$ cat src/rtl/multiplier_pkg.sv
// Shared width and state definitions for the modular-arithmetic blocks.
package multiplier_pkg;

  parameter int unsigned DATA_LENGTH = 64;

  typedef enum logic [1:0] {
    StIdle,
    StCheck,
    StShift,
    StDone
  } mont_to_form_state_t;

endpackage

$ cat src/rtl/montgomery_to_form_mod_double_sub.sv
// Combinational conditional double-and-subtract: t_next = (2t >= m) ? 2t - m : 2t.
module mod_double_sub #(
  parameter int unsigned DATA_LENGTH = multiplier_pkg::DATA_LENGTH
) (
  input  logic [DATA_LENGTH-1:0] t_i,
  input  logic [DATA_LENGTH-1:0] m_i,
  output logic [DATA_LENGTH-1:0] t_next_o
);

  logic [DATA_LENGTH:0]   u;
  logic [DATA_LENGTH+1:0] diff;

  // One subtractor doubles as the comparator: its borrow bit says u < m.
  always_comb begin
    u        = {t_i, 1'b0};
    diff     = {1'b0, u} - {2'b00, m_i};
    t_next_o = diff[DATA_LENGTH+1] ? u[DATA_LENGTH-1:0] : diff[DATA_LENGTH-1:0];
  end

endmodule

$ cat src/rtl/montgomery_to_form.sv
// Converts x to Montgomery form x*2^k mod m by k serial double-and-subtract steps.
module montgomery_to_form #(
  parameter int unsigned DATA_LENGTH = multiplier_pkg::DATA_LENGTH
) (
  input  logic                   clk_i,
  input  logic                   rst_i,
  input  logic                   start_i,
  input  logic [DATA_LENGTH-1:0] x_i,
  input  logic [DATA_LENGTH-1:0] m_i,
  input  logic [DATA_LENGTH-1:0] m_bl_i,
  output logic [DATA_LENGTH-1:0] result_o,
  output logic                   valid_o,
  output logic                   err_o,
  output logic                   busy_o
);

  import multiplier_pkg::*;

  localparam logic [DATA_LENGTH-1:0] MaxBl = DATA_LENGTH'(DATA_LENGTH);
  localparam logic [DATA_LENGTH-1:0] One   = DATA_LENGTH'(1);

  mont_to_form_state_t   state_q;
  logic [DATA_LENGTH-1:0] x_q, m_q, m_bl_q, t_q, cnt_q;
  logic [DATA_LENGTH-1:0] t_next;

  mod_double_sub #(
    .DATA_LENGTH(DATA_LENGTH)
  ) u_mod_double_sub (
    .t_i     (t_q),
    .m_i     (m_q),
    .t_next_o(t_next)
  );

  always_ff @(posedge clk_i or posedge rst_i) begin
    if (rst_i) begin
      state_q  <= StIdle;
      x_q      <= '0;
      m_q      <= '0;
      m_bl_q   <= '0;
      t_q      <= '0;
      cnt_q    <= '0;
      result_o <= '0;
      valid_o  <= 1'b0;
      err_o    <= 1'b0;
      busy_o   <= 1'b0;
    end else begin
      case (state_q)
        StIdle: begin
          if (start_i) begin
            x_q     <= x_i;
            m_q     <= m_i;
            m_bl_q  <= m_bl_i;
            busy_o  <= 1'b1;
            state_q <= StCheck;
          end
        end
        StCheck: begin
          if (m_q == '0 || m_bl_q > MaxBl || x_q >= m_q) begin
            result_o <= '0;
            err_o    <= 1'b1;
            valid_o  <= 1'b1;
            state_q  <= StDone;
          end else if (m_bl_q == '0) begin
            // R = 1: the operand is already in Montgomery form.
            t_q      <= x_q;
            result_o <= x_q;
            err_o    <= 1'b0;
            valid_o  <= 1'b1;
            state_q  <= StDone;
          end else begin
            t_q     <= x_q;
            cnt_q   <= m_bl_q;
            state_q <= StShift;
          end
        end
        StShift: begin
          t_q   <= t_next;
          cnt_q <= cnt_q - One;
          if (cnt_q == One) begin
            result_o <= t_next;
            err_o    <= 1'b0;
            valid_o  <= 1'b1;
            state_q  <= StDone;
          end
        end
        StDone: begin
          valid_o <= 1'b0;
          err_o   <= 1'b0;
          busy_o  <= 1'b0;
          state_q <= StIdle;
        end
        default: state_q <= StIdle;
      endcase
    end
  end

endmodule

$ cat config.mk
export PLATFORM = ihp-sg13g2
export DESIGN_NAME = montgomery_to_form
export DESIGN_NICKNAME = d
export VERILOG_FILES = /design/src/rtl/multiplier_pkg.sv /design/src/rtl/montgomery_to_form_mod_double_sub.sv /design/src/rtl/montgomery_to_form.sv
export SDC_FILE = /design/constraint.sdc
export NUM_CORES = 1
export LEC_CHECK = 0
export BUFFER_PORTS_ARGS = -buffer_cell sg13g2_buf_4
export CORE_MARGIN = 22
export CORE_UTILIZATION = 55
export DETAILED_ROUTE_END_ITERATION = 10
export MAX_ROUTING_LAYER = Metal4
export PLACE_DENSITY = 0.76
export SETUP_SLACK_MARGIN = 0.2
export SLEW_MARGIN = 20
export SYNTH_ARGS = -nofsm -noshare
export SYNTH_HDL_FRONTEND = slang
export SYNTH_HIERARCHICAL = 1
export SYNTH_SLANG_ARGS = --single-unit
$ cat constraint.sdc
create_clock -name clk_i -period 9.7 [get_ports clk_i]
set_input_delay 0 -clock clk_i [delete_from_list [all_inputs] [get_ports clk_i]]
set_output_delay 0 -clock clk_i [all_outputs]
set_load 0.02 [all_outputs]
After elaboration in Yosys (flattened, before gate mapping)
Index checks and enable logic that the tools add are counted.

Flip-flop bits (word level): 389. Input bits: 195. Output and inout port bits: 67.

Equality and inequality tests: 9. Magnitude comparators: 2. Reduce and logical (&&, ||, !) cells: 15. Add/subtract/negate cells: 2. Mux-type cells: 25.

Operators with widths (count): 64-bit 2-to-1 mux (7); 64-bit case mux with 2 select lines (3); 64-bit zero test (2); 65-bit by 64-bit subtractor with 66-bit output (1); 64-bit by 1-bit == test with 1-bit output, second input constant (1); 64-bit >= comparator (1); 64-bit by 7-bit greater-than comparator with 1-bit output, second input constant (1); 64-bit by 1-bit subtractor with 64-bit output, second input constant (1); 1-bit 2-to-1 mux (9); 3-bit AND reduction (3); 2-bit inequality test, second input constant (4); 2-bit case mux with 4 select lines (1); 2-bit AND reduction (4); 1-bit case mux with 3 select lines (2); 2-bit == test, second input constant (2); 2-bit 2-to-1 mux (2); 2-bit nonzero test (2); 3-bit inequality test, second input constant (1); 3-bit nonzero test (1); 2-bit by 1-bit == test with 1-bit output, second input constant (1); 2-bit zero test (1); 1-bit logical OR (2); 1-bit case mux with 2 select lines (1).

Longest topological paths before layout
Gate-level depths: netlist of run 1.

Depth in word-level cells: 5. Gate-level depth with buffers: 23.

Cells and area by module
Netlist of run 1, hierarchy kept.

By module, submodules not included: montgomery_to_form (cells each 2039, area an instance 36844.7 µm², times used 1, seq. area each 19056.6 µm²); mod_double_sub (cells each 891, area an instance 9048.0 µm², times used 1, seq. area each 0.0 µm²).

Least setup slack after synthesis of run 1
Ideal clock, no wire load.

Path kind: flip-flop to flip-flop. Start: register m_q[0]. End: register t_q[54]. Cell stages (with the launch flop): 23. Buffers on the path: 2. Required time: 9.582 ns. Arrival: 2.556 ns. Setup slack: 7.026 ns. Library setup time: 0.118 ns. Path through: dfrbpq_1 -> nand2b_2 -> a221oi_1 -> o21ai_1 -> nand3b_1 -> a221oi_1 -> or3_1 -> and4_1 -> o21ai_1 -> a22oi_1 -> nor2b_2 -> and2_1 -> or4_1 -> nand3_1 -> a21oi_2 -> buf_8 -> buf_8 -> nor2_2 -> xor2_1 -> nand2b_1 -> o21ai_1 -> a22oi_1 -> and3_1.

Elaborated cells between the ends (all ways): 9. Classes of those cells: add/sub: 1; order compare: 1; eq/ne: 1; mux: 2; reduce/logical: 4.

RTL lines: start: declaration (line montgomery_to_form.sv:23) `logic [DATA_LENGTH-1:0] x_q, m_q, m_bl_q, t_q, cnt_q;`; start signal: assignment (line montgomery_to_form.sv:51) `m_q <= m_i;`; 65-bit by 64-bit subtractor with 66-bit output (line montgomery_to_form_mod_double_sub.sv:16) `diff = {1'b0, u} - {2'b00, m_i};`; 64-bit 2-to-1 mux (line montgomery_to_form_mod_double_sub.sv:17) `t_next_o = diff[DATA_LENGTH+1] ? u[DATA_LENGTH-1:0] : diff[DATA_LENGTH-1:0];`; named net t_next[54] (line montgomery_to_form.sv:24) `logic [DATA_LENGTH-1:0] t_next;`; 64-bit case mux with 2 select lines (line montgomery_to_form.sv:47) `case (state_q)`; end signal: assignment (line montgomery_to_form.sv:65) `t_q <= x_q;`; end signal: assignment (line montgomery_to_form.sv:71) `t_q <= x_q;`; end signal: assignment (line montgomery_to_form.sv:77) `t_q <= t_next;`; end: declaration (line montgomery_to_form.sv:23).

The timed path passes the listed nets, and every way through them passes these cells. A chain may end at the register's enable or synchronous reset.

Final worst setup path of run 1
Start: register m_bl_q[61]. End: register result_o[23].

Longest elaborated chain between the ends: 5. Elaborated cells between the ends (all ways): 8. Classes of those cells: order compare: 1; eq/ne: 1; mux: 2; reduce/logical: 4.

Ends and longest elaborated chain: start: declaration (line montgomery_to_form.sv:23); start signal: assignment (line montgomery_to_form.sv:52) `m_bl_q <= m_bl_i;`; 64-bit by 7-bit greater-than comparator with 1-bit output (line montgomery_to_form.sv:58) `if (m_q == '0 || m_bl_q > MaxBl || x_q >= m_q) begin`; 1-bit logical OR (2 in series) (line montgomery_to_form.sv:58); 3-bit inequality test (no source line) / 64-bit 2-to-1 mux (equally long branches); 3-bit AND reduction (no source line) / 64-bit case mux with 2 select lines (equally long branches); end signal: assignment (line montgomery_to_form.sv:66) `result_o <= x_q;`; end signal: assignment (line montgomery_to_form.sv:80) `result_o <= t_next;`; end: declaration (line montgomery_to_form.sv:11) `output logic [DATA_LENGTH-1:0] result_o,`.

Parallel ways exist; a longest one is shown, timed or not.

==> impl_metrics.tcl, run 1 <==
set metrics [dict create \
    yosys_register_bits 389 \
    cts_tree "built" \
    cts_resized 0 \
    vias 24200 \
    hold_viol 0 \
    hold_path.class "input pin to async pin" \
    die_w_um 333 \
    cts_buffers 58 \
    drcViolationCount 0 \
    wl_per_cell_um 33.4 \
    final_cells 3473 \
    maxSlewHeadroom 0.723 \
    grt.total_usage 0.184 \
    grt_max_degree 9 \
    fp.dieH_um 333 \
    synth_compound_area_frac 0.106 \
    setup_slack_ps 5810 \
    worst_pin_slew_ps 696 \
    io_pins 262 \
    grt_pass1_vias 23851 \
    internal_power_mw 3.20 \
    seq_power_share 0.569 \
    tap_cells 0 \
    max_freq_ghz 0.257 \
    yosys-top-cells-area "dfrbpq_1 (42%), mux2_1 (8.9%), o21ai_1 (6.4%)" \
    placed_cells 3213 \
    drtPass1Iterations 5 \
    leakage_nw 2180 \
    clkPwrFrac 0.397 \
    swShare 0.148 \
    syn_area_sq_um 45900 \
    ys_types 38 \
    whs_ps 114 \
    cap_violations 0 \
    cp.required_ps 9870 \
    synth_fp_nets 3125 \
    post_synth_inst_count 2930 \
    core-area_sq_um 82900 \
    rsz0062_at_grt "no" \
    row_count 76 \
    clkSlewWorstSetupHoldPaths_ps 30 \
    pwr-share-comb 0.034 \
    synthXorXnorAreaFrac 0.0598 \
    slew_viol_final 0 \
    finalCriticalPeriod_ps 3890 \
    synth_comb_area_leader "simple AND/OR/NAND/NOR gates" \
    insertion_delay_ps 300 \
    net-switching-power_mw 0.555 \
    yosys.area_share.simple 0.253 \
    gp_congestion 0.722 \
    muxShareOfSynthArea 0.0890 \
    via_per_inst 6.97 \
    dieArea_sq_um 111000 \
    htree_num_levels 3 \
    totalPowerFinal_mw 3.76 \
    worstPathArrival_ps 4060 \
    drive_gt1_frac 0.113 \
    place_worst_setup_slack_ps 5820 \
    post-dp-hpwl_um 86300 \
    antenna_found_initial 1 \
    setup_violations 0 \
    grt_pass1_wl_um 175000 \
    cts_root_buf "buf_16" \
    setup_tns_ps 0 \
    ant_nets 0 \
    synth_top_area_frac 0.415 \
    post-route-period-util 0.401 \
    cts.path.max_buffers 3 \
    worst-path-max-fanout 8 \
    cts.sinks 389 \
    initial_utilization 0.554 \
    yosysTopAreaCell "dfrbpq_1" \
    ir_drop_v 0.00146 \
    critPathCaptureType "register" \
    routed_wl_um 116000 \
    ys_seq_area_frac 0.415 \
    crit_type "register to register" \
    ys.flop_type "dfrbpq_1" \
    syn_to_final_growth_pct 20.1 \
    clock_skew_ps 15.9 \
    start_kind "register" \
    nets 3661 \
    fillers 3769 \
    outcome "complete, no violations" \
    final_util 0.665 \
    placed_area_sq_um 49000 \
    p_per_area_nw_per_um2 68.2 \
    port_buffers 261 \
    syn_avg_cell_area_sq_um 15.7 \
    drt-initial-drc-count 1784 \
    ys_warn_count 4 \
    final_area_sq_um 55100 \
    gr-total-overflow 0 \
    fanout_violations 0 \
]
-- worst max-delay path, cell delays in order (launching register included) --
cell,delay [ps]
dfrbpq_1,200
nor4_1,230
nand4_1,210
nor4_2,240
o21ai_1,170
nor4_1,340
nand4_1,180
o21ai_1,530
buf_1,290
buf_1,260
buf_1,250
buf_1,220
buf_1,200
buf_1,240
mux2_1,210
-- kinds of logic (layout without fill, tap and decap cells) --
| group | Yosys count | after routing |
|---|---|---|
| buffers and inverters | 397 | 939 |
| AND/OR/NAND/NOR | 1234 | 1234 |
| multiplexers | 225 | 225 |
| AO/OA/AOI/OAI | 496 | 496 |
| other | 0 | 1 |
| XOR/XNOR | 189 | 189 |
| flip-flops | 389 | 389 |
-- synthesized netlist by cell type (8+ instances only) --
cell type	number
buf_8	14
or3_1	12
a21o_1	32
buf_16	8
or2_1	26
or4_1	14
buf_1	145
nor2b_1	89
dfrbpq_1	389
a21oi_1	78
xnor2_1	108
nand2b_1	113
a22oi_1	19
nor2_1	160
nor4_2	13
buf_2	77
nor4_1	59
and4_1	10
buf_4	25
nand3_1	103
xor2_1	81
o21ai_1	325
nand4_1	101
nand3b_1	90
nand2_1	209
a221oi_1	37
nor3_1	43
inv_1	128
nor2_2	36
and2_1	136
and3_1	8
mux2_1	225
-- final cells by class --
class                           instances  area [sq um]  area share
Antenna cell                            1          5.44   0.0000988
Clock buffer                           66          2970      0.0539
Inverter                              128           697      0.0126
Multi-Input combinational cell       2144         23300       0.423
Sequential cell                       389         19100       0.346
Timing Repair Buffer                  745          9050       0.164
-- layer usage --
layer | global-route usage | part of all wire | wire, um
Metal2 | 0.338 | 0.50 | 57900
Metal3 | 0.202 | 0.43 | 49700
Metal4 | 0.00827 | 0.073 | 8520
Metal5 | - | 0 | 0
-- repair_timing --
item,in CTS,in global routing
hold buffers,193,0
setup buffers,0,0
hold endpoints to repair,194,0
-- path summary, 6_finish.rpt --
check	start	to	slack [ps]	cells past startpoint
max	m_bl_q[61]	result_o[23]	5810	14
min	rst_i	m_bl_q[12]	110	2
max reg2reg	m_bl_q[61]	result_o[23]	5810	14
min reg2reg	cnt_q[59]	cnt_q[59]	300	1
max in group asynchronous	rst_i	x_q[44]	7690	9
min in group clk_i	x_i[53]	x_q[53]	260	4
-- sequential cells by signal (all words and copies together), names as in the netlist --
signal	flops
m_bl_q	64
m_q	64
cnt_q	64
err_o	1
state_q	2
valid_o	1
t_q	64
x_q	64
busy_o	1
result_o	64
-- power by group through the flow --
stage	Sequential (mW)	Clock, mW	Combinational (mW)
3_5_place_dp	2.15	0	0.0734
3_3_place_gp	2.15	0	0.0730
6_report	2.14	1.49	0.128
5_1_grt	2.14	1.55	0.134
4_1_cts	2.14	1.48	0.124
2_1_floorplan	2.20	0	0.0151
-- placed cells by master, fill, tap and decap left out, types with 89 or more instances in the layout --
master / instances
xnor2_1: 108
o21ai_1: 325
dlygate4sd3_1: 193
buf_4: 261
nand2_1: 209
nor2_1: 160
inv_1: 128
nand3b_1: 90
dfrbpq_1: 389
and2_1: 136
nand2b_1: 113
nand4_1: 101
buf_1: 291
nor2b_1: 89
mux2_1: 225
nand3_1: 103
(Power assumes the default switching activity.)
==> run 2: changes to the inputs <==
ABC_AREA = 1   (was not set)
PLACE_DENSITY = 0.77   (was 0.76)
clock period = 3.8 ns   (was 9.7 ns; I/O delays follow)
==> run 2 against run 1 <==
  * Area after synthesis fell by 5.3%
  * Count of clock-buffer cells in the layout did not move
  * Combinational power rose to 66 times the previous value
  * Critical path depth rose by 34
  * Largest power group unchanged
  * Final area fell by 1.3%
  * First-iteration DRC count fell by 13%
  * Power rose to 5.7 times the previous value
  * Clock skew fell by 5.5 ps
  * Setup slack got worse by 5400 ps
  * Via count rose by 1.5%
  * Highest routed layer unchanged
==> impl_metrics.tcl, run 2 <==
set metrics [dict create \
    grt.total_usage 0.177 \
    synthTopCellsByCount "nand2_1 (812), inv_1 (393), dfrbpq_1 (389)" \
    grt_util_metal3 0.191 \
    dieArea_sq_um 106000 \
    cap_violations 0 \
    ys_types 32 \
    whs_ps 196 \
    setup_violations 0 \
    max_freq_ghz 0.299 \
    hold_viol 0 \
    grt_use_metal2 0.326 \
    syn_to_final_growth_pct 25.1 \
    clkSlewWorstSetupHoldPaths_ps 30 \
    yosys-top-cells-area "dfrbpq_1 (44%), nand2_1 (14%), nor2_1 (6.3%)" \
    swShare 0.346 \
    cts.sinks 389 \
    ant_nets 0 \
    nets 4130 \
    top_usage_layer "Metal2" \
    core-area_sq_um 78500 \
    initial_utilization 0.553 \
    vias 24555 \
    grt_pass1_vias 24112 \
    cts.path.max_buffers 3 \
    setup_tns_ps 0 \
    via_per_inst 6.23 \
    clock_skew_ps 10.5 \
    ys_seq_area_frac 0.438 \
    final_cell_mix "nand2_1 (806), inv_1 (392), dfrbpq_1 (387)" \
    worst_pin_slew_ps 542 \
    start_kind "register" \
    grt_use_metal4 0.0110 \
    grt_max_degree 9 \
    gp_congestion 0.677 \
    crit_type "register to register" \
    outcome "complete, no violations" \
    p_per_area_nw_per_um2 395 \
    cp.required_ps 3970 \
    yosys_register_bits 389 \
    yosysTopAreaCell "dfrbpq_1" \
    cts_buffers 58 \
    htree_num_levels 3 \
    maxSlewHeadroom 0.784 \
    port_buffers 261 \
    insertion_delay_ps 290 \
    net-switching-power_mw 7.43 \
    drive_gt1_frac 0.116 \
    post_synth_inst_count 3277 \
    io_pins 262 \
    place_worst_setup_slack_ps 242 \
    placed_cells 3662 \
    ys_warn_count 4 \
    routed_wl_um 106000 \
    cts_tree "built" \
    die_w_um 325 \
    syn_avg_cell_area_sq_um 13.3 \
    internal_power_mw 14.0 \
    slew_viol_final 0 \
    row_count 74 \
    ir_drop_v 0.00895 \
    cts_root_buf "buf_16" \
    cp_slowest_cell "dfrbpq_2" \
    setup_slack_ps 453 \
    leakage_nw 1960 \
    post-dp-hpwl_um 79600 \
    ys.flop_type "dfrbpq_1" \
    syn_area_sq_um 43500 \
    slowest_delay_ps 190 \
    synth_top_area_frac 0.438 \
    final_cells 3942 \
    final_common_cell "nand2_1" \
    worstPathArrival_ps 3510 \
    fp.dieH_um 325 \
    wl_per_cell_um 26.9 \
    clkPwrFrac 0.177 \
    yosysMostFrequentCell "nand2_1" \
    gr-total-overflow 0 \
    tap_cells 0 \
    seq_power_share 0.427 \
    reg2reg_slack_ps 450 \
    rsz0062_at_grt "no" \
    drcViolationCount 0 \
    pwr-share-comb 0.396 \
    drt-initial-drc-count 1556 \
    hold_path.class "input pin to async pin" \
    post-route-period-util 0.881 \
    finalCriticalPeriod_ps 3350 \
    worst-path-max-fanout 8 \
    grt_pass1_wl_um 164000 \
    drtPass1Iterations 5 \
    antenna_found_initial 1 \
    synth_fp_nets 3472 \
    critPathCaptureType "register" \
    fanout_violations 0 \
    cp_common_cell "nand2_2" \
]
run 2: per-stage QoR:
stage / instance area (sq um) / util / power, mW
after floorplan: 43500 / - / 14.9
after global placement: 47900 / 0.610 / 16.8
after detailed placement: 47900 / 0.610 / 17.1
after CTS: 54000 / 0.688 / 21.0
after global routing: 54400 / 0.693 / 22.7
final: 54400 / 0.693 / 21.5
run 2: what timing repair did:
item,in CTS,in global routing
setup buffers,0,20
hold endpoints to repair,193,0
endpoints found under the setup margin,0,126
hold buffers,193,0
gates resized for setup,0,38
run 2: power groups by stage:
stage	Sequential (mW)	Combinational [mW]	Clock (mW)
floorplan	8.92	6.00	0
global placement	9.12	7.66	0
detailed placement	9.16	7.90	0
CTS	9.14	8.09	3.77
global route	9.33	9.45	3.94
finish	9.17	8.50	3.79
run 2: layout make-up:
class	count	area, sq um
timing repair buffer	756	9390
fill	3606	24200
clock buffer	66	2970
sequential	389	19100
multi-input combinational	2332	20800
inverter	398	2190
antenna	1	5.44
run 2: worst max-delay path, delay by kind of cell, from the launching register on:
family	cells	cell delay, ps
compound gates	3	260
buf+inv	4	320
simple gates	41	2440
flops	1	190
run 2: per-layer routing:
metal   up-vias  wire [um]
Metal2    11408      54400
Metal4        0       7220
Metal1    12169          -
Metal3      978      44300
Metal5        -          0
run 2: worst paths after layout:
check                         from      endpoint  cells past startpoint
max in group asynchronous    rst_i    m_bl_q[22]                      7
min reg2reg                t_q[15]       t_q[15]                      2
min                          rst_i       x_q[52]                      3
max reg2reg                 m_q[1]  result_o[36]                     48
max                         m_q[1]  result_o[36]                     48
min in group clk_i         m_i[12]       m_q[12]                      4
run 2: logic make-up after synthesis:
family | Yosys count | share of synthesized area
flip-flops | 389 | 0.438
multiplexers | 71 | 0.0296
XOR/XNOR | 67 | 0.0224
AO/OA/AOI/OAI | 504 | 0.109
buffers and inverters | 556 | 0.0844
AND/OR/NAND/NOR | 1690 | 0.316
